## src/rtl/qpsk_timing_ctrl_v2.sv

```systemverilog
// qpsk_timing_ctrl_v2: CIC sample counter with BRAM write strobes, wrap/one-shot modes and marker time stamping.
// Define QPSK_TIMING_STAMP_EN to build the marker stamp logic; otherwise the stamp outputs are tied to zero.
module qpsk_timing_ctrl_v2 #(
  parameter int CNT_W = 16,
  parameter int ADDR_W = 14
) (
  input  logic              clk,
  input  logic              rst_n,
  input  logic              cic_pulse,
  input  logic              clr,
  input  logic              mode,
  input  logic              arm,
  input  logic              marker_in,
  output logic [CNT_W-1:0]  cic_pulse_counter,
  output logic [ADDR_W-1:0] bram_addr,
  output logic              bram_we,
  output logic              wrap_pulse,
  output logic              running,
  output logic              done,
  output logic [CNT_W-1:0]  stamp,
  output logic              stamp_valid,
  input  logic              stamp_ack,
  output logic              stamp_overrun
);
  localparam int SUB_W = CNT_W - ADDR_W;
  localparam logic [CNT_W-1:0] SUB_MASK = ~({CNT_W{1'b1}} << SUB_W);
  typedef enum logic [1:0] {IDLE, RUN, DONE} state_t;
  state_t state;
  logic [CNT_W-1:0] cnt, cnt_inc;
  logic term;
  assign cnt_inc = cnt + CNT_W'(1);
  assign term = &cnt;
  assign cic_pulse_counter = cnt;
  assign bram_addr = cnt[CNT_W-1:SUB_W];
  assign running = state == RUN;
  assign done = state == DONE;
  always_ff @(posedge clk or negedge rst_n)
    if (!rst_n) begin
      state <= IDLE;
      cnt <= '0;
      bram_we <= 1'b0;
      wrap_pulse <= 1'b0;
    end else begin
      bram_we <= 1'b0;
      wrap_pulse <= 1'b0;
      if (clr) begin
        state <= IDLE;
        cnt <= '0;
      end else
        case (state)
          IDLE:
            if (!mode) state <= RUN;
            else if (arm) begin
              state <= RUN;
              cnt <= '0;
            end
          RUN:
            if (cic_pulse) begin
              // one-shot stops at terminal count and holds all-ones without a wrap
              if (term && mode) state <= DONE;
              else begin
                cnt <= cnt_inc;
                bram_we <= (cnt_inc & SUB_MASK) == '0;
                wrap_pulse <= term;
              end
            end
          DONE:
            if (arm) begin
              state <= RUN;
              cnt <= '0;
            end
          default: state <= IDLE;
        endcase
    end
`ifdef QPSK_TIMING_STAMP_EN
  logic marker_q, mark_rise;
  assign mark_rise = marker_in & ~marker_q;
  always_ff @(posedge clk or negedge rst_n)
    if (!rst_n) begin
      marker_q <= 1'b0;
      stamp <= '0;
      stamp_valid <= 1'b0;
      stamp_overrun <= 1'b0;
    end else begin
      marker_q <= marker_in;
      if (mark_rise && (!stamp_valid || stamp_ack)) begin
        stamp <= cnt;
        stamp_valid <= 1'b1;
      end else if (mark_rise) stamp_overrun <= 1'b1;
      else if (stamp_ack) stamp_valid <= 1'b0;
      if (clr) stamp_overrun <= 1'b0;
    end
`else
  logic unused_stamp_in;
  assign unused_stamp_in = marker_in ^ stamp_ack;
  assign stamp = '0;
  assign stamp_valid = 1'b0;
  assign stamp_overrun = 1'b0;
`endif
endmodule

```

## config.mk

```make
export PLATFORM = asap7
export DESIGN_NAME = qpsk_timing_ctrl_v2
export DESIGN_NICKNAME = d
export VERILOG_FILES = /design/src/rtl/qpsk_timing_ctrl_v2.sv
export SDC_FILE = /design/constraint.sdc
export NUM_CORES = 1
export LEC_CHECK = 0
export ABC_AREA = 1
export BUFFER_PORTS_ARGS = -buffer_cell BUFx2_ASAP7_75t_R
export CAP_MARGIN = 5
export CELL_PAD_IN_SITES_DETAIL_PLACEMENT = 1
export CELL_PAD_IN_SITES_GLOBAL_PLACEMENT = 1
export CORE_UTILIZATION = 35
export CORNER = WC
export CTS_CLUSTER_SIZE = 40
export DETAILED_ROUTE_END_ITERATION = 12
export MAX_ROUTING_LAYER = M5
export PLACE_DENSITY_LB_ADDON = 0.15
export SKIP_CTS_REPAIR_TIMING = 1
export SLEW_MARGIN = 40
export SYNTH_ARGS = -nofsm -noshare
export SYNTH_HDL_FRONTEND = slang
export SYNTH_SLANG_ARGS = --single-unit
```

## constraint.sdc

```tcl
# times in ps, capacitances in fF
create_clock -name clk -period 949 [get_ports clk]
set_input_delay 0 -clock clk [delete_from_list [all_inputs] [get_ports clk]]
set_output_delay 0 -clock clk [all_outputs]
set_load 2 [all_outputs]
```

==> results of run 1 <==
==> synthesized netlist by cell type, drive strengths merged <==
library cell / count
INV: 27
TIEHI: 1
OA21: 3
DFFASRHQN: 20
OA211: 1
NAND3: 3
AND4: 1
TIELO: 1
OR4: 1
NAND2: 66
AOI21: 11
NOR2: 26
AND3: 6
AND2: 8
AO21: 5
BUF: 36
NOR3: 1
OAI21: 5
==> flip-flops by register name (all words and copies together) (netlist names) <==
signal	count
state	2
wrap_pulse	1
bram_we	1
cic_pulse_counter	16
==> metal layers <==
layer,vias up,track usage,part of all wire
M5,0,0.01672,0.048
M6,0,-,0
M1,735,-,-
M4,39,0.01497,0.056
M2,955,0.1257,0.41
M7,-,-,0
M3,74,0.1124,0.49
==> power by group through the flow <==
stage	Sequential (W)	Clock [W]	Combinational, W
detailed placement	0.0000132	0	0.0000132
global route	0.0000129	0.00000966	0.0000149
global placement	0.0000132	0	0.0000122
floorplan	0.0000131	0	0.0000110
CTS	0.0000128	0.00000916	0.0000132
finish	0.0000128	0.00000875	0.0000139
==> through the flow <==
stage	setup slack, ps	total power [W]	cell area, µm²
finish	375.5	0.00003546	31.14
global route	343.8	0.00003745	31.14
CTS	365.0	0.00003521	29.98
global placement	301.3	0.00002533	29.23
detailed placement	366.7	0.00002643	29.76
floorplan	500.1	0.00002408	27.28
==> worst reg2reg max path, stage delays in order, from the launching register on <==
cell         delay (ps)
DFFASRHQNx1         124
NOR2x2               46
NAND2x2              45
NOR2x2               56
NAND2x2              44
NOR2x2               24
AOI21x1              74
BUFx2                85
NAND2x1              33
NAND2x2              20
==> cell type report <==
class / count / area [µm²]
timing repair buffer: 63 / 4.680
fill: 539 / 40.27
multi-input combinational: 137 / 13.91
sequential: 20 / 7.582
tie: 38 / 1.662
tap: 62 / 1.808
inverter: 27 / 1.283
clock buffer: 3 / 0.2187
==> how the worst max path moves through the flow <==
stage                                          start                           endpoint  slack, ps
floorplan           cic_pulse_counter[0]$_DFFE_PN0P_  cic_pulse_counter[12]$_DFFE_PN0P_        500
finish              cic_pulse_counter[0]$_DFFE_PN0P_  cic_pulse_counter[10]$_DFFE_PN0P_        375
global placement                state[0]$_DFFE_PN0P_  cic_pulse_counter[13]$_DFFE_PN0P_        301
global route        cic_pulse_counter[0]$_DFFE_PN0P_  cic_pulse_counter[14]$_DFFE_PN0P_        344
CTS                 cic_pulse_counter[0]$_DFFE_PN0P_  cic_pulse_counter[10]$_DFFE_PN0P_        365
detailed placement  cic_pulse_counter[0]$_DFFE_PN0P_   cic_pulse_counter[8]$_DFFE_PN0P_        367
==> cells by family (layout without fill, tap and decap cells) <==
group                  count (synthesis)  in the layout  share of synthesized area
other                                  2             38                   0.003403
and+or+nand+nor                      112            112                     0.4351
AOI/OAI and AO/OA                     25             25                     0.1061
buffers and inverters                 63             93                     0.1605
DFF                                   20             20                     0.2950
==> run metrics, run 1 <==
status=finished clean; largest net degree at the start of global routing=21; share of cells above drive strength 1=0.3576; Unique masters post-synth=23; Layout Utilization=0.4361; nets=298; Arr. time, crit path=619 ps; Final setup viols=0; global-route wire length before repair=roughly 800 µm; Area Overhead vs Synth=21.16%; Max Freq=1744 MHz; dominant cell type by area after synthesis=DFFASRHQNx1; H-Tree Depth=1; sw frac=0.4440; PortBufs=39; Clock Root Buffer=BUFx2; r2r setup slk=375 ps; total track usage=0.07237; gpl congestion=0.5344; DR WL/cell=1.437 µm; Clock transition at path regs=56 ps; Worst Tran Pin Value=approximately 140 ps; die extent in y=10.57 µm; DRC=0; Clock Latency Late Sink=69 ps; most common cell after layout, fill and taps aside=BUFx2; Hold Path Class=primary input to async pin; Reg-to-Reg Start=cic_pulse_counter[0]$_DFFE_PN0P_; yosys warns=1; worst path required time=994 ps; Buf/Inv on CP=1; max incr delay on CP=124 ps; Mapped Cells=222; critical path class=flop to flop; Final min period=573.5 ps; cell count along the critical path=9; DR vias=between 1500 and 2000; placed insts=331; Starting Density=0.3599; max_cap viols=0; M2 Wirelength=204 µm; leakage power=349.3 nW; sequential share of power=0.361; Netlist Area Pre-Place=25.71 µm²; GRT overflow=0; VDD IR-drop max=about 0.00032 V; most frequent cells in the layout=60 x BUFx2, 53 x NAND2x1, 22 x NOR2x1; antenna cell count=0; setup_tns=0 ps; io pins=60; Slew headroom=0.5509; CP max-delay cell=DFFASRHQNx1; Worst Hold Slack=8.007 ps; final cell count without fillers=350; area of the die=111.7 µm²; Sink Count=20; CP Launch Type=flop; kind of cell adding the most delay to the critical path=simple AND/OR/NAND/NOR gates; WL final=503 µm; Crit. End Element=flop; critical path, cell by cell=NOR2x2 -> NAND2x2 -> NOR2x2 -> NAND2x2 -> NOR2x2 -> AOI21x1 -> BUFx2 -> NAND2x1 -> NAND2x2; Initial DRC Count=38; Synth top area share=0.2950; CP Max Fanout=11; final hold vios=0; Synth area leaders=DFFASRHQNx1 29%, NAND2x1 18%, BUFx2 9.4%; Yosys reg bits=20; vias in the first global route=1757; router iterations before antenna repair=3; reg2reg end=cic_pulse_counter[10]$_DFFE_PN0P_; total CTS buffers=3; skew final=between 5 and 6 ps; core area=71.41 µm²; Final ANT Viol Nets=0; Detail Placement HPWL=~420 µm; share of the yosys chip area belonging to registers=0.2950; Logic pwr share=0.393; Pins Over Slew Limit=0; FF-to-FF path depth=9; final worst-path cycle share=0.6043; drt via density=5.151; Internal=a little under 0.00002 W; Chip Width=between 10 and 15 µm; synthesized area per cell=0.1158 µm²; RSZ-0062 raised after global routing=false; switching pwr=0.00001574 W; pwr dens=1139 nW/µm²; row count=31; CTS tree=built; Max Root-Sink Buffers=2; DR WL M4=between 20 and 30 µm; Clock power frac=0.247; wire length on M3=245 µm
Power figures use the tool's default switching activity.
==> run 2: changes to the inputs <==
- clock period: 949 -> 471 ps (I/O delays scaled with it)
==> run 2 against run 1 <==
Against the previous run: hold slack better by 1.2 ps; sequential share of layout area is 0.20 points lower; total power is 99% higher; setup slack worse by 350 ps; cell area is 0.84% higher; sequential power is 99% higher; largest cell class unchanged.
==> run metrics, run 2 (synthesized netlist as in run 1, its figures left out) <==
most frequent cells in the layout=66 x BUFx2, 53 x NAND2x1, 22 x NOR2x1; Storage cell area=7.582 µm² (unchanged); Pins Over Slew Limit=0 (unchanged); H-Tree Depth=1 (unchanged); Worst Setup SP=cic_pulse_counter[1]$_DFFE_PN0P_; Final ANT Viol Nets=0 (unchanged); Max Root-Sink Buffers=2 (unchanged); Chip Width=10.57 µm (unchanged); drt via density=5.178 (+0.52%); Clock transition at path regs=56 ps (about the same); Final min period=444.1 ps (-129.4 ps); antenna cell count=0 (unchanged); Arr. time, crit path=490 ps (-129 ps); core area=71.41 µm² (unchanged); Initial DRC Count=24 (-37%); Starting Density=0.3599 (unchanged); Multi-input gate area=13.91 µm² (unchanged); Sink Count=20 (unchanged); DRC=0 (unchanged); VDD IR-drop max=0.0006131 V (+91%); worst path required time=517 ps (-477 ps); CP Max Fanout=16 (+5); critical path, cell by cell=NOR2x2 -> NAND2x2 -> NOR2x2 -> BUFx3 -> NAND3x1 -> OAI21x1 -> BUFx6f -> NAND2x1 -> NAND2x2; Crit. End Element=flop; CP Launch Type=flop; global-route wire length before repair=786 µm (-1.0%); Reg-to-Reg Start=cic_pulse_counter[1]$_DFFE_PN0P_; final cell count without fillers=353 (+0.86%); row count=31 (unchanged); share of cells above drive strength 1=0.3643 (+0.006622); most common cell after layout, fill and taps aside=BUFx2; Clock Root Buffer=BUFx2; Slew headroom=0.5470 (-0.003864); RSZ-0062 raised after global routing=false; total track usage=0.07158 (-0.0007829); Area Overhead vs Synth=22.18%; gpl congestion=0.5434 (+1.7%); Worst Tran Pin Value=145.0 ps (+1.236 ps); leakage power=355.3 nW (+1.7%); router iterations before antenna repair=3 (unchanged); placed insts=332 (+0.30%); Fillers=546 (+1.3%); CTS tree=built; status=finished clean; critical path class=flop to flop; DR vias=1828 (+1.4%); pwr dens=2247 nW/µm² (+97%); Final setup viols=0 (unchanged); vias in the first global route=1783 (+1.5%); GRT overflow=0 (unchanged); FF-to-FF path depth=9 (unchanged); final hold vios=0 (unchanged); largest net degree at the start of global routing=21 (unchanged); CP max-delay cell=DFFASRHQNx1; Hold Path Class=primary input to async pin; DR WL/cell=1.433 µm (-0.26%); area of the die=111.7 µm² (unchanged); die extent in y=10.57 µm (unchanged); final worst-path cycle share=0.9429 (+0.3385); Layout Utilization=0.4398 (+0.003675); io pins=60 (unchanged); total CTS buffers=3 (unchanged); Clock Latency Late Sink=70 ps (about the same); number of flip-flops in the largest register=16 (unchanged); Detail Placement HPWL=404.5 µm (-3.9%); PortBufs=39 (unchanged); nets=301 (+1.0%); max incr delay on CP=126 ps (+3 ps); max_cap viols=0 (unchanged); skew final=5.894 ps (+0.04733 ps); WL final=506 µm (+0.60%); reg2reg end=cic_pulse_counter[11]$_DFFE_PN0P_; r2r setup slk=27 ps (-349 ps); Max Freq=2252 MHz (+29%)
[run 2: cell types whose count changed in the layout (fill, tap and decap cells not counted), sizes merged]
cell	before	now
BUF	66	69
[run 2: metal layers]
metal,GRT usage,routed length [µm],vias to the layer above
M2,0.1212,207,957
M4,0.01570,30,43
M6,-,0,0
M5,0.02090,26,0
M3,0.1099,241,87
M7,-,0,-
M1,-,-,741
[run 2: power breakdown]
part / switching, W / internal [W]
combinational: 0.0000177 / 0.00000924
sequential: 0.00000154 / 0.0000239
clock: 0.0000126 / 0.00000518
total: 0.0000319 / 0.0000383
[run 2: layout make-up]
cell class / count / area share
flip-flops and latches: 20 / 0.2414
tie cells: 38 / 0.05292
clock buffers: 3 / 0.006964
inverters: 27 / 0.04085
repair buffers: 66 / 0.1574
multi-input cells: 137 / 0.4429
well taps: 62 / 0.05757
[run 2: worst max-delay path by stage]
stage                                              to  slack [ps]
floorplan           cic_pulse_counter[12]$_DFFE_PN0P_          22
CTS                  cic_pulse_counter[1]$_DFFE_PN0P_          -5
global route        cic_pulse_counter[12]$_DFFE_PN0P_           8
detailed placement   cic_pulse_counter[1]$_DFFE_PN0P_           3
finish              cic_pulse_counter[11]$_DFFE_PN0P_          27
global placement     cic_pulse_counter[8]$_DFFE_PN0P_           6
[run 2: worst max-delay path, delay by kind of cell (launching register included)]
kind | cells | cell delay, ps
AND/OR/NAND/NOR | 6 | 168
flip-flops | 1 | 126
buffers and inverters | 2 | 98
AO/OA/AOI/OAI | 1 | 24
[run 2: metrics by stage]
| stage | power (W) | hold WS, ps | instance area, µm² | setup slack (ps) | TNS [ps] |
|---|---|---|---|---|---|
| floorplan | 0.00004820 | -28.25 | 27.28 | 22.06 | 0 |
| global placement | 0.00005137 | 32.26 | 29.79 | 5.521 | 0 |
| detailed placement | 0.00005137 | 32.19 | 29.79 | 2.751 | 0 |
| CTS | 0.00006855 | -59.03 | 30.01 | -5.059 | -15.88 |
| global route | 0.00007391 | 10.06 | 31.41 | 7.895 | 0 |
| finish | 0.00007057 | 9.183 | 31.41 | 26.90 | 0 |
==> run 3: changes to the inputs <==
- CORE_UTILIZATION: 35 -> 36
==> run 3 against run 2 <==
Against the previous run: critical path depth is the same; hold slack lost 0.41 ps; final cell count shrank 0.28%; combinational power is essentially flat; clock power shrank 2%; clock-buffer cell count is the same; critical path type unchanged; cell area shrank 0.23%; total power shrank 0.96%; via count grew 0.33%; register-to-register slack lost 8 ps; global-route usage grew 0.25 points.
==> run metrics, run 3 (synthesized netlist as in run 1, its figures left out) <==
total CTS buffers=3 (unchanged); nets=302 (+0.33%); area of the die=109.2 µm² (-2.3%); Slew headroom=0.5489 (+0.001853); Max Root-Sink Buffers=2 (unchanged); number of flip-flops in the largest register=16 (unchanged); antenna cell count=0 (unchanged); global-route wire length before repair=806 µm (+2.5%); wire length on M3=243 µm (+0.83%); Detail Placement HPWL=402.4 µm (-0.52%); end point of the critical path=cic_pulse_counter[14]$_DFFE_PN0P_; Worst Hold Slack=8.775 ps (-0.4075 ps); H-Tree Depth=1 (unchanged); share of cells above drive strength 1=0.3664 (+0.002177); Worst Setup SP=cic_pulse_counter[1]$_DFFE_PN0P_; status=finished clean; Arr. time, crit path=496 ps (+6 ps); setup_tns=0 ps (unchanged); switching pwr=0.00003129 W (-1.8%); drt via density=5.210 (+0.61%); Starting Density=0.3791 (+0.01920); final hold vios=0 (unchanged); r2r setup slk=19 ps (-8 ps); FF-to-FF path depth=9 (unchanged); PortBufs=39 (unchanged); Crit. End Element=flop; DRC=0 (unchanged); DR vias=1834 (+0.33%); CP max-delay cell=DFFASRHQNx1; row count=30 (-3.2%); io pins=60 (unchanged); total track usage=0.07411 (+0.002521); WL final=506 µm (unchanged); reg2reg end=cic_pulse_counter[14]$_DFFE_PN0P_; Logic pwr share=0.387 (about the same); CP Max Fanout=8 (-8); gpl congestion=0.5422 (-0.22%); Clock transition at path regs=55 ps (about the same); CTS tree=built; VDD IR-drop max=0.0008922 V (+46%); CP Launch Type=flop; router iterations before antenna repair=3 (unchanged); kind of cell adding the most delay to the critical path=simple AND/OR/NAND/NOR gates; GRT overflow=0 (unchanged); Worst Tran Pin Value=144.4 ps (-0.5928 ps); Reg-to-Reg Start=cic_pulse_counter[1]$_DFFE_PN0P_; sequential share of power=0.364 (+0.003); sw frac=0.4477 (-0.003971); Buf/Inv on CP=1 (-1); max_cap viols=0 (unchanged); critical path, cell by cell=NOR2x2 -> NAND2x2 -> NOR2x2 -> NAND2x2 -> NOR2x2 -> AOI21x1 -> BUFx3 -> NAND2x1 -> NAND2x2; Clock Root Buffer=BUFx2; Power Total=0.00006989 W (-0.96%); Sink Count=20 (unchanged); most common cell after layout, fill and taps aside=BUFx2; skew final=6.477 ps (+0.5831 ps); Final min period=452.3 ps (+8.200 ps); Fillers=538 (-1.5%); Clock Latency Late Sink=70 ps (about the same); die extent in y=10.45 µm (-1.1%); Clock power frac=0.249 (-0.003); Internal=0.00003825 W (-0.24%); Max Freq=2211 MHz (-1.8%); max incr delay on CP=117 ps (-9 ps); most frequent cells in the layout=67 x BUFx2, 53 x NAND2x1, 22 x NOR2x1; Initial DRC Count=7 (-71%); DR WL/cell=1.438 µm (+0.28%); leakage power=352.8 nW (-0.69%); cell count along the critical path=9 (unchanged); critical path class=flop to flop; worst path required time=515 ps (-2 ps); final worst-path cycle share=0.9603 (+0.01741); DR WL M4=29 µm (-3.3%); largest net degree at the start of global routing=21 (unchanged); M2 Wirelength=205 µm (-0.97%); Chip Width=10.45 µm (-1.1%); Hold Path Class=primary input to flop; Final setup viols=0 (unchanged); pwr dens=2231 nW/µm² (-0.73%); vias in the first global route=1791 (+0.45%); Final ANT Viol Nets=0 (unchanged); Area Overhead vs Synth=21.89%; Pins Over Slew Limit=0 (unchanged); core area=67.80 µm² (-5.1%)
## run 3: changes by cell type in the layout (fill, tap and decap cells not counted), sizes merged
cell	before	now
BUF	69	70
## run 3: worst min-delay path: stages
cell	delay, ps
BUFx2	23
BUFx2	29
AO21x1	27
AO21x1	31
## run 3: cell type report
| cell class | count | area, µm² | share of cell area |
|---|---|---|---|
| Inverter | 27 | 1.283 | 0.04095 |
| Clock buffer | 3 | 0.2187 | 0.006980 |
| Timing Repair Buffer | 67 | 4.928 | 0.1573 |
| Multi-Input combinational cell | 137 | 13.91 | 0.4439 |
| Sequential cell | 20 | 7.582 | 0.2420 |
| Tap cell | 60 | 1.750 | 0.05584 |
| Tie cell | 38 | 1.662 | 0.05305 |
## run 3: worst min path at each step
stage                      from                                end  slack [ps]  cells after the start
after global placement    rst_n  cic_pulse_counter[14]$_DFFE_PN0P_          32                      1
after floorplan           rst_n                  bram_we$_DFF_PN0_         -28                      0
final                       arm               state[0]$_DFFE_PN0P_           9                      4
after detailed placement  rst_n  cic_pulse_counter[14]$_DFFE_PN0P_          32                      1
after CTS                 rst_n  cic_pulse_counter[14]$_DFFE_PN0P_         -58                      1
after global routing        arm               state[0]$_DFFE_PN0P_           7                      4
## run 3: power by group through the flow
stage	clock network, W	logic, W	registers (W)
6_report	0.0000174	0.0000270	0.0000254
5_1_grt	0.0000189	0.0000289	0.0000255
4_1_cts	0.0000181	0.0000253	0.0000255
3_5_place_dp	0	0.0000252	0.0000263
3_3_place_gp	0	0.0000252	0.0000262
2_1_floorplan	0	0.0000219	0.0000263
## run 3: per-stage QoR
step / instance area (µm²) / util / setup slack [ps] / instances
after global placement: 29.77 / 0.4391 / 5.282 / 331
after global routing: 31.33 / 0.4622 / -1.861 / 352
final: 31.33 / 0.4622 / 18.70 / 352
after floorplan: 27.28 / - / 22.06 / 258
after detailed placement: 29.77 / 0.4391 / 3.090 / 331
after CTS: 29.99 / 0.4424 / -5.114 / 334
## run 3: routing by layer
layer | GRT usage | share of wire | vias up
M7 | - | 0 | -
M6 | - | 0 | 0
M5 | 0.02215 | 0.055 | 0
M4 | 0.01359 | 0.057 | 37
M3 | 0.1145 | 0.48 | 78
M2 | 0.1273 | 0.41 | 976
M1 | - | - | 743
